## config.mk

```make
export PLATFORM = ihp-sg13g2
export DESIGN_NAME = neuron_mac_accum_flat
export DESIGN_NICKNAME = d
export VERILOG_FILES = /design/src/rtl/neuron_mac_accum_if.sv /design/src/rtl/neuron_mac_accum.sv /design/src/flat_wrapper.sv
export SDC_FILE = /design/constraint.sdc
export NUM_CORES = 1
export LEC_CHECK = 0
export BUFFER_PORTS_ARGS = -buffer_cell sg13g2_buf_4
export CAP_MARGIN = 20
export CORE_UTILIZATION = 47
export DETAILED_ROUTE_END_ITERATION = 10
export PLACE_DENSITY_LB_ADDON = 0.25
export REMOVE_ABC_BUFFERS = 1
export SLEW_MARGIN = 15
export SYNTH_ARGS = -nofsm -noshare
export SYNTH_HDL_FRONTEND = slang
export SYNTH_SLANG_ARGS = --single-unit
```

## constraint.sdc

```tcl
create_clock -name clk -period 14.35 [get_ports clk]
set_input_delay 1.435 -clock clk [delete_from_list [all_inputs] [get_ports clk]]
set_output_delay 1.435 -clock clk [all_outputs]
set_load 0.01 [all_outputs]
```

## src/rtl/neuron_mac_accum_if.sv

```systemverilog
// Valid/ready bundle between the MAC accumulator and its neighbours.
// master drives operands and out_ready; slave is the accumulator.
interface neuron_mac_accum_if #(
    parameter int DATA_WIDTH = 16
);
    logic                  in_valid;
    logic                  in_ready;
    logic [DATA_WIDTH-1:0] x_in;
    logic [DATA_WIDTH-1:0] w_in;
    logic [DATA_WIDTH-1:0] bias_in;
    logic [DATA_WIDTH-1:0] y_out;
    logic                  out_valid;
    logic                  out_ready;
    logic                  sat_out;

    modport master (
        output in_valid, x_in, w_in, bias_in, out_ready,
        input  in_ready, y_out, out_valid, sat_out
    );

    modport slave (
        input  in_valid, x_in, w_in, bias_in, out_ready,
        output in_ready, y_out, out_valid, sat_out
    );
endinterface

```

## src/rtl/neuron_mac_accum.sv

```systemverilog
// Q8.8 dot product + bias, rounded and saturated, feeding the sigmoid stage.
// Define NEURON_MAC_PIPE_EN to register the product (adds one DRAIN cycle).
module neuron_mac_accum #(
    parameter int DATA_WIDTH  = 16,
    parameter int FRACT_WIDTH = 8,
    parameter int NUM_INPUTS  = 16,
    parameter int ACC_WIDTH   = 40
) (
    input logic               clk,
    input logic               reset,
    neuron_mac_accum_if.slave bus
);
    localparam int DW = DATA_WIDTH;
    localparam int FW = FRACT_WIDTH;
    localparam int AW = ACC_WIDTH;
    localparam int PW = 2 * DATA_WIDTH;
    localparam int CW = $clog2(NUM_INPUTS + 1);

    localparam logic signed [AW-1:0] HALF =
        AW'(1) << (FW - 1);
    localparam logic signed [AW-1:0] YMAX =
        {{(AW-DW+1){1'b0}}, {(DW-1){1'b1}}};
    localparam logic signed [AW-1:0] YMIN =
        {{(AW-DW+1){1'b1}}, {(DW-1){1'b0}}};

    generate
        if (NUM_INPUTS < 1 || NUM_INPUTS > 256) begin : g_bad_n
            $error("NUM_INPUTS out of range");
        end
        if (ACC_WIDTH < 2 * DATA_WIDTH + 8) begin : g_bad_acc
            $error("ACC_WIDTH too narrow");
        end
    endgenerate

    typedef enum logic [2:0] {
        S_IDLE,
        S_ACCUM,
        S_DRAIN,
        S_FINAL,
        S_OUT
    } state_t;

`ifdef NEURON_MAC_PIPE_EN
    localparam state_t S_LAST = S_DRAIN;
`else
    localparam state_t S_LAST = S_FINAL;
`endif

    state_t state;
    state_t state_nx;

    logic signed [AW-1:0] acc;
    logic [CW-1:0]        cnt;
    logic [DW-1:0]        y_q;
    logic                 sat_q;

    logic                 beat;
    logic                 last_beat;
    logic signed [PW-1:0] prod;
    logic signed [AW-1:0] prod_ext;
    logic signed [AW-1:0] bias_al;
    logic signed [AW-1:0] rnd;
    logic signed [AW-1:0] r;
    logic [DW-1:0]        y_nx;
    logic                 sat_nx;

`ifdef NEURON_MAC_PIPE_EN
    logic signed [AW-1:0] prod_q;
    logic                 prod_v;
`endif

    assign prod     = $signed(bus.x_in) * $signed(bus.w_in);
    assign prod_ext = {{(AW-PW){prod[PW-1]}}, prod};
    assign bias_al  = {{(AW-DW-FW){bus.bias_in[DW-1]}},
                       bus.bias_in, {FW{1'b0}}};
    assign beat     = bus.in_valid & bus.in_ready;

    always_comb begin
        last_beat = 1'b0;
        if (state == S_IDLE) begin
            last_beat = (NUM_INPUTS == 1);
        end else if (state == S_ACCUM) begin
            last_beat = (cnt == CW'(NUM_INPUTS - 1));
        end
    end

    // State register
    always_ff @(posedge clk) begin
        if (reset) begin
            state <= S_IDLE;
        end else begin
            state <= state_nx;
        end
    end

    // Next-state logic
    always_comb begin
        state_nx = state;
        unique case (state)
            S_IDLE, S_ACCUM: begin
                if (beat) begin
                    state_nx = last_beat ? S_LAST : S_ACCUM;
                end
            end
            S_DRAIN: state_nx = S_FINAL;
            S_FINAL: state_nx = S_OUT;
            S_OUT: begin
                if (bus.out_ready) begin
                    state_nx = S_IDLE;
                end
            end
            default: state_nx = S_IDLE;
        endcase
    end

    // Handshake outputs
    always_comb begin
        bus.in_ready  = 1'b0;
        bus.out_valid = 1'b0;
        unique case (state)
            S_IDLE, S_ACCUM: bus.in_ready = ~reset;
            S_OUT:           bus.out_valid = ~reset;
            default: ;
        endcase
    end

    assign bus.y_out   = y_q;
    assign bus.sat_out = sat_q;

    // Round half toward +inf, then clip to the Q8.8 range
    always_comb begin
        rnd    = acc + HALF;
        r      = rnd >>> FW;
        y_nx   = r[DW-1:0];
        sat_nx = 1'b0;
        if (r > YMAX) begin
            y_nx   = {1'b0, {(DW-1){1'b1}}};
            sat_nx = 1'b1;
        end else if (r < YMIN) begin
            y_nx   = {1'b1, {(DW-1){1'b0}}};
            sat_nx = 1'b1;
        end
    end

    always_ff @(posedge clk) begin
        if (reset) begin
            acc    <= '0;
            cnt    <= '0;
            y_q    <= '0;
            sat_q  <= 1'b0;
`ifdef NEURON_MAC_PIPE_EN
            prod_q <= '0;
            prod_v <= 1'b0;
`endif
        end else begin
`ifdef NEURON_MAC_PIPE_EN
            prod_v <= beat;
            if (beat) begin
                prod_q <= prod_ext;
            end
            if (beat && state == S_IDLE) begin
                acc <= bias_al;
                cnt <= CW'(1);
            end else begin
                if (prod_v) begin
                    acc <= acc + prod_q;
                end
                if (beat) begin
                    cnt <= cnt + 1'b1;
                end
            end
`else
            if (beat) begin
                if (state == S_IDLE) begin
                    acc <= bias_al + prod_ext;
                    cnt <= CW'(1);
                end else begin
                    acc <= acc + prod_ext;
                    cnt <= cnt + 1'b1;
                end
            end
`endif
            if (state == S_FINAL) begin
                y_q   <= y_nx;
                sat_q <= sat_nx;
            end
        end
    end
endmodule

```

## src/flat_wrapper.sv

```systemverilog
// flat-port wrapper written by rule: the top's interface ports become plain ports
module neuron_mac_accum_flat 
#(
    parameter int DATA_WIDTH  = 16,
    parameter int FRACT_WIDTH = 8,
    parameter int NUM_INPUTS  = 16,
    parameter int ACC_WIDTH   = 40
)
  (clk, reset, bus_in_valid, bus_x_in, bus_w_in, bus_bias_in, bus_out_ready, bus_in_ready, bus_y_out, bus_out_valid, bus_sat_out);
  neuron_mac_accum_if #(.DATA_WIDTH(DATA_WIDTH)) bus_i ();
  input logic clk;
  input logic reset;
  input wire logic [$bits(bus_i.in_valid)-1:0] bus_in_valid;
  input wire logic [$bits(bus_i.x_in)-1:0] bus_x_in;
  input wire logic [$bits(bus_i.w_in)-1:0] bus_w_in;
  input wire logic [$bits(bus_i.bias_in)-1:0] bus_bias_in;
  input wire logic [$bits(bus_i.out_ready)-1:0] bus_out_ready;
  output wire logic [$bits(bus_i.in_ready)-1:0] bus_in_ready;
  output wire logic [$bits(bus_i.y_out)-1:0] bus_y_out;
  output wire logic [$bits(bus_i.out_valid)-1:0] bus_out_valid;
  output wire logic [$bits(bus_i.sat_out)-1:0] bus_sat_out;
  assign bus_i.in_valid = bus_in_valid;
  assign bus_i.x_in = bus_x_in;
  assign bus_i.w_in = bus_w_in;
  assign bus_i.bias_in = bus_bias_in;
  assign bus_i.out_ready = bus_out_ready;
  assign bus_in_ready = bus_i.in_ready;
  assign bus_y_out = bus_i.y_out;
  assign bus_out_valid = bus_i.out_valid;
  assign bus_sat_out = bus_i.sat_out;
  neuron_mac_accum #(.DATA_WIDTH(DATA_WIDTH), .FRACT_WIDTH(FRACT_WIDTH), .NUM_INPUTS(NUM_INPUTS), .ACC_WIDTH(ACC_WIDTH)) u_core (.clk(clk), .reset(reset), .bus(bus_i));
endmodule
```

==> results of run 1 <==
-- Yosys cell counts (24+ instances only) --
cell / count
nor2b_1: 40
a22oi_1: 75
buf_1: 271
buf_2: 55
or2_1: 90
o21ai_1: 353
and2_1: 102
a21oi_1: 207
a221oi_1: 82
nand3b_1: 28
nand3_1: 96
buf_4: 26
nand2b_1: 68
xor2_1: 158
dfrbpq_1: 65
nor3_1: 77
a21o_1: 66
nand4_1: 42
inv_1: 128
nor4_1: 24
nand2_1: 468
xnor2_1: 471
nor2_1: 288
mux2_1: 31
-- worst max-delay path by stage --
stage / to
floorplan: u_core.acc[36]
finish: u_core.acc[32]
detailed placement: u_core.acc[32]
CTS: u_core.acc[32]
global route: u_core.acc[36]
global placement: u_core.acc[36]
-- cells by family (layout without fill, tap and decap cells) --
kind of cell / count (synthesis) / after routing
AND/OR/NAND/NOR: 1389 / 1389
AO/OA/AOI/OAI: 797 / 797
XOR/XNOR: 629 / 629
buffers and inverters: 495 / 418
flip-flops: 65 / 65
multiplexers: 31 / 31
other: 1 / 65
-- worst min-delay path, stage by stage, from the launching register on --
cell	delay, ns
dfrbpq_1	0.17
nand2_1	0.04
o21ai_1	0.04
-- placed cells by master, fill, tap and decap left out, types with 11 or more instances in the layout --
master    netlist  routed
nor4_1         24      24
buf_16          2      17
nand3b_1       28      28
nand4_1        42      42
nor2b_1        40      40
nor2_1        288     288
buf_4          26      70
dfrbpq_1       65      65
nand2_1       468     468
tiehi           1      65
and4_1         13      13
a22oi_1        75      75
a21o_1         66      66
inv_1         128     143
a221oi_1       82      82
and2_1        102     102
or3_1          11      11
a21oi_1       207     207
xnor2_1       471     471
or2_1          90      90
and3_1         22      22
mux2_1         31      31
o21ai_1       353     353
buf_1         271     188
xor2_1        158     158
nand3_1        96      96
nand2b_1       68      68
nor3_1         77      77
a21oi_2        12      12
-- per-stage QoR --
step | hold WS [ns] | instance area, um2
6_report | 0.285 | 37200
5_1_grt | 0.310 | 37200
4_1_cts | 0.288 | 37200
3_5_place_dp | 0.280 | 36300
3_3_place_gp | 0.283 | 36300
2_1_floorplan | 0.262 | 33900
-- sequential cells by signal, indices dropped and copies added (netlist names) --
register            cells
u_core.state            3
u_core.bus.y_out       16
u_core.cnt              5
u_core.acc             40
u_core.bus.sat_out      1
-- area by class of cell --
class,instances,area (um2),share of cell area
Timing Repair Buffer,258,2380,0.0641
Clock buffer,17,771,0.0208
Sequential cell,65,3180,0.0857
Tie cell,65,472,0.0127
Inverter,128,697,0.0188
Clock inverter,15,81.6,0.00220
Multi-Input combinational cell,2846,29600,0.796
-- layer usage --
metal,wire length [um],track usage,share of wire,vias to the layer above
Metal1,-,-,-,11222
Metal2,37400,0.224,0.50,9637
Metal3,35400,0.168,0.47,495
Metal4,2400,0.000302,0.032,8
Metal5,44,0,0.00058,-
==> results.toml, run 1 <==
[critical_path]
crit_top_cell = "a221oi_1"
cp-start-kind = "input pin"
critPathBufInv = 4
cp.arrival_ns = 7.94
max_stage_delay_ns = 0.32
criticalPathCategory = "in2reg"
reg2regPathDepth = 36
critical_path_depth = 40
rr_startpoint = "u_core.acc[1]"
crit_slowest_cell = "xnor2_1"
worstSetupEndpointType = "register"
critical-path-top-delay-family = "compound AO/OA/AOI/OAI gates"
required_ns = 14.44
r2r_setup_slack_ns = 8.81
startpoint = "bus_x_in[1]"
crit_fanout = 8
r2r_end = "u_core.acc[36]"

[global_route]
grt_pass1_wl_um = 120000
grt_pass1_vias = 20490
grt_max_degree = 17
antenna_found_initial = 0
grt_use_total = 0.0969
grt_overflow_total = 0

[detailed_routing]
drt-total-wl_um = 75200
vias = 21362
ant_nets = 0
drtIter0Drc = 1141
drc_errors = 0
wl_per_cell_um = 22.2
firstDrtPassIters = 5
vias_per_cell = 6.29

[yosys]
synth_compound_area_frac = 0.221
synth_xor_area_frac = 0.249
netlist.area_leader.share = 0.186
netlist_instances = 3407
ys_seq_elements = 65
synthSimpleGateAreaFrac = 0.320
synth_area_leaders = "xnor2_1 (19%), nand2_1 (9.3%), o21ai_1 (8.7%), dfrbpq_1 (8.7%), xor2_1 (6.2%)"
avgSynthCellArea_um2 = 10.8
syn-cell-area_mm2 = 0.0367
synth_flop_cell = "dfrbpq_1"
synth_mux_area_frac = 0.0153
synth_top_area_cell = "xnor2_1"
ys_seq_area_frac = 0.0868
yosysWarningCount = 1
ys_types = 39
synth_comb_area_leader = "simple AND/OR/NAND/NOR gates"

[placement]
hpwl_um = 64000
post-place-ws_ns = 6.39
io_buffers = 70
dp_cells = 3362
gp_congestion = 0.535

[timing]
clock_skew_ns = 0.00379
slew_viol_final = 0
hold_viol_final = 0
fin_ws_ns = 6.50
relSlewSlack = 0.736
worst_pin_slew_ns = 0.662
grt_setup_unrepaired = "no"
fanout_violations = 1
period_share = 0.547
fmax_mhz = 127
setup_tns_ns = 0
finalSetupViolCount = 0
fin_crit_ns = 7.85

[clock_network]
cts_root_buf = "buf_16"
clockBufferDepth = 2
clock-sinks = 65
htreeDepth = 4
clkSlewWorstSetupHoldPaths_ns = 0.02
clkLatencyLatePin_ns = 0.21
cts_buffers = 17
ctsResizeCount = 0
cts_tree = "built"
hold_buffers = 0
post_cts.repair.setup_buffers = 0

[floorplanning]
dieArea_mm2 = 0.0989
num_rows = 73
tap_cells = 0
die_w_um = 314
start_util = 0.477
fp.coreArea_mm2 = 0.0770
boundaryPins = 71
die_h_um = 314

[hold_path]
whs_path_depth = 2
min_from = "u_core.acc[1]"
hold_path_class = "reg2reg"
hold_end = "u_core.acc[1]"

[layout]
final_util = 0.483
layout-drive-gt1-share = 0.0345
final_nets = 3433
antennaDiodeCount = 0
final_cells = 3394
n_fill_cell = 4958
area_growth_pct = 1.25

[job]
max-cap-violations = 0

[run_status]
status = "complete, but fails checks"
violations = "fanout limit"
Power of run 1 is not shown: default switching activity piles up to over one toggle a cycle in this logic, so the estimate is an artifact.
==> run 2: changes to the inputs <==
clock period = 6.6 ns   (was 14.35 ns; I/O delays follow)
==> run 2 against run 1 <==
Against the previous run:
- global-route usage grew 0.32 points
- cell count grew 6.0%
- clock-buffer cell count did not move
- final area increased by 4.6%
- clock skew grew 0.0060 ns
- core utilization up 2.2 points
- critical path depth up 3
- the flow still finishes with violations (fanout limit)
==> results.toml, run 2 (same netlist as run 1, synthesis figures left out) <==
[run_status]
status = "complete, but fails checks"
violations = "fanout limit"

[layout]
area_growth_pct = 5.95
layout-drive-gt1-share = 0.0528
largest_reg_flops = 40
layout_common_cells = "xnor2_1 (471), nand2_1 (465), o21ai_1 (353)"
final_common_cell = "xnor2_1"
regMostFlops = "u_core.acc"
antennaDiodeCount = 0
final_cells = 3598
final_nets = 3637

[global_route]
antenna_found_initial = 0
grt_max_degree = 17
grt_pass1_vias = 20774
grt_pass1_wl_um = 124000
grt_use_total = 0.100
grt_overflow_total = 0

[detailed_routing]
drt-total-wl_um = 79600
wl_per_cell_um = 22.1
vias = 22262
drtIter0Drc = 1227
firstDrtPassIters = 5
ant_nets = 0
drc_errors = 0
vias_per_cell = 6.19

[floorplanning]
fp.coreArea_mm2 = 0.0770
start_util = 0.477
dieArea_mm2 = 0.0989
tap_cells = 0
num_rows = 73
die_w_um = 314
boundaryPins = 71
die_h_um = 314

[job]
max-cap-violations = 0

[critical_path]
worstSetupEndpointType = "register"
rr_startpoint = "u_core.acc[1]"
criticalPathCategory = "in2reg"
crit_top_cell = "o21ai_1"
required_ns = 6.68
startpoint = "bus_x_in[5]"
cp.arrival_ns = 6.35
cp-start-kind = "input pin"
crit_slowest_cell = "and4_2"
crit_fanout = 8
max_stage_delay_ns = 0.24

[timing]
worst_pin_slew_ns = 0.415
fmax_mhz = 159
hold_ws_ns = 0.296
slew_viol_final = 0
clock_skew_ns = 0.00977
hold_viol_final = 0
relSlewSlack = 0.834
period_share = 0.951
finalSetupViolCount = 0
fin_crit_ns = 6.28
fanout_violations = 1

[clock_network]
cts_tree = "built"
cts_buffers = 17
cts_root_buf = "buf_16"
clock-sinks = 65
clkSlewWorstSetupHoldPaths_ns = 0.02
clkLatencyLatePin_ns = 0.22
htreeDepth = 4
clockBufferDepth = 2

[placement]
io_buffers = 70
dp_cells = 3425
gp_congestion = 0.526
hpwl_um = 65800

[hold_path]
hold_path_class = "reg2reg"
min_from = "u_core.acc[1]"
[run 2: cell count changes in the layout (fill, tap and decap cells not counted), sizes merged]
cell and change:
buf +204
[run 2: path summary, 6_finish.rpt]
kind,to,slack [ns],depth (start not counted)
worst min register to register,u_core.acc[1],0.30,2
worst max-delay path,u_core.acc[39],0.32,43
worst min-delay path,u_core.acc[1],0.30,2
worst max register to register,u_core.acc[39],1.29,39
[run 2: what timing repair did]
item / in CTS / in global routing
resized for setup: 0 / 35
setup buffers: 0 / 141
hold buffers: 0 / 0
endpoints found under the setup margin: 0 / 12
[run 2: critical path, delay by kind of cell]
family / cells / cell delay (ns)
xor gates and xnor gates: 2 / 0.41
muxes: 1 / 0.13
buffers and inverters: 7 / 0.95
AOI/OAI and AO/OA: 24 / 3.12
and+or+nand+nor: 9 / 1.08
[run 2: layout make-up]
type	instances	area, um2
clock inverters	15	81.6
fillers	4778	38100
flip-flops and latches	65	3180
tie cells	65	472
inverters	128	697
clock buffers	17	771
repair buffers	462	3990
multi-input cells	2846	29700
[run 2: through the flow]
stage / utilization / TNS (ns) / cell area, um2 / worst slack (ns)
6_report: 0.505 / 0 / 38900 / 0.324
5_1_grt: 0.505 / -1.37 / 38900 / -0.196
4_1_cts: 0.489 / 0 / 37700 / 0.129
3_5_place_dp: 0.478 / -0.430 / 36800 / -0.0809
3_3_place_gp: 0.478 / 0 / 36800 / 0.106
2_1_floorplan: - / 0 / 33900 / 0.859
[run 2: routing by layer]
metal / vias to the layer above / global-route usage / wire length (um)
Metal1: 11643 / - / -
Metal2: 9996 / 0.235 / 39800
Metal3: 619 / 0.170 / 36400
Metal4: 4 / 0.00129 / 3340
Metal5: - / 0 / 9
Power of run 2 is left out for the same reason.
==> run 3: changes to the inputs <==
==> constraint.sdc (replaced) <==
create_clock -name clk -period 6.6 [get_ports clk]
set_input_delay 1.32 -clock clk [delete_from_list [all_inputs] [get_ports clk]]
set_output_delay 1.32 -clock clk [all_outputs]
set_load 0.01 [all_outputs]
==> run 3 against run 2 <==
Against the previous run:
- the flow finishes with violations (fanout limit, setup timing)
- critical endpoint is now u_core.acc[37]
- highest routed layer unchanged
- global-route usage up 0.77 points
- critical path depth grew 1
- sequential share of layout area decreased by 0.93 points
- worst hold slack gained 0.0092 ns
- critical path type unchanged
- maximum frequency is 5.6% lower
==> results.toml, run 3 (same netlist as run 1, synthesis figures left out) <==
[run_status]
status = "complete, but fails checks"
violations = "fanout limit, setup timing"

[critical_path]
crit_slowest_cell = "a221oi_1"
critical-path-top-delay-family = "compound AO/OA/AOI/OAI gates"
crit_top_cell = "o21ai_1"
rr_startpoint = "u_core.acc[1]"
r2r_setup_slack_ns = 1.59
worstSetupEndpointType = "register"
required_ns = 6.67
criticalPathCategory = "in2reg"
crit_fanout = 8
critPathBufInv = 8
cp-start-kind = "input pin"
max_stage_delay_ns = 0.23
cp.arrival_ns = 6.72
startpoint = "bus_x_in[3]"

[placement]
io_buffers = 70
hpwl_um = 70600
dp_cells = 3879
gp_congestion = 0.531

[detailed_routing]
vias = 24458
wl_per_cell_um = 21.0
ant_nets = 0
firstDrtPassIters = 5
drt-total-wl_um = 85900
drtIter0Drc = 1518
drc_errors = 0
vias_per_cell = 5.97

[layout]
n_fill_cell = 4585
antennaDiodeCount = 0
layout_common_cells = "buf_1 (737), xnor2_1 (471), nand2_1 (443)"
final_common_cell = "buf_1"
largest_reg_flops = 40
multiInputGateArea_mm2 = 0.0301
final-seq-area_mm2 = 0.00318
layout-drive-gt1-share = 0.0903
final_nets = 4135
final_util = 0.570
area_growth_pct = 19.5
regMostFlops = "u_core.acc"
final_cells = 4096

[clock_network]
clockBufferDepth = 2
clkLatencyLatePin_ns = 0.22
cts_tree = "built"
clock-sinks = 65
hold_buffers = 0
htreeDepth = 4
clkSlewWorstSetupHoldPaths_ns = 0.02
cts_buffers = 17
cts_root_buf = "buf_16"

[floorplanning]
boundaryPins = 71
die_w_um = 314
start_util = 0.477
num_rows = 73
fp.coreArea_mm2 = 0.0770
tap_cells = 0
dieArea_mm2 = 0.0989
die_h_um = 314

[timing]
worst_pin_slew_ns = 0.609
grt_setup_unrepaired = "yes"
fmax_mhz = 150
slew_viol_final = 0
hold_viol_final = 0
fin_crit_ns = 6.65
relSlewSlack = 0.757
fanout_violations = 1
period_share = 1.01
clock_skew_ns = 0.00955
finalSetupViolCount = 9
fin_ws_ns = -0.0482

[global_route]
antenna_found_initial = 0
grt_overflow_total = 0
grt_max_degree = 17
grt_pass1_vias = 22988
grt_use_total = 0.108
grt_pass1_wl_um = 135000

[hold_path]
hold_path_class = "reg2reg"
min_from = "u_core.bus.y_out[12]"

[job]
max-cap-violations = 0
## run 3: cell count changes in the layout (fill, tap and decap cells not counted), moves of 7 or more
cell | before | now
nor4_2 | 7 | 15
nand2_2 | 7 | 29
buf_1 | 343 | 737
nand2_1 | 465 | 443
buf_2 | 45 | 100
buf_8 | 2 | 40
a21oi_2 | 16 | 35
nor2_2 | 9 | 17
nor3_1 | 74 | 60
nor3_2 | 5 | 19
a21oi_1 | 203 | 184
buf_4 | 72 | 79
nor2_1 | 283 | 275
nor4_1 | 21 | 13
## run 3: per-stage QoR
step                instance area (um2)  hold WS, ns  TNS [ns]  worst slack, ns
detailed placement                40700        0.301     -2.37           -0.282
global route                      43800        0.326     -5.51           -0.475
CTS                               41800        0.307  -0.00420         -0.00420
floorplan                         33900        0.262         0            0.199
finish                            43800        0.305    -0.272          -0.0482
global placement                  40700        0.295    -0.641          -0.0888
## run 3: cell type report
cell class,instances,share of cell area
multi-input cells,2846,0.687
repair buffers,960,0.195
flip-flops and latches,65,0.0726
clock buffers,17,0.0176
inverters,128,0.0160
tie cells,65,0.0108
clock inverters,15,0.00186
## run 3: worst reg2reg max path: cells and delay by family, from the launching register on
kind                   cells  stage delay [ns]
DFF                        1             0.19
and+or+nand+nor           10             1.05
AOI/OAI and AO/OA         25             3.20
buffers and inverters      4             0.43
## run 3: final timing paths
kind | endpoint | cells after the start
setup / recovery | u_core.acc[37] | 44
hold / removal | u_core.bus.y_out[12] | 2
setup reg to reg | u_core.acc[37] | 39
hold reg to reg | u_core.bus.y_out[12] | 2
## run 3: layer usage
metal / vias to the layer above / GRT usage / share of wire / wire (um)
Metal4: 8 / 0.000561 / 0.051 / 4360
Metal2: 10959 / 0.259 / 0.50 / 43400
Metal1: 12640 / - / - / -
Metal5: - / 0 / 0.00072 / 62
Metal3: 851 / 0.179 / 0.44 / 38100
## run 3: what timing repair did
item | in CTS | in global routing
setup endpoints to repair | 8 | 18
pin swaps | 11 | 228
gates cloned | 0 | 0
setup buffers | 29 | 164
hold endpoints to repair | 0 | 0
gates resized for setup | 3 | 165
Power of run 3 is left out for the same reason.
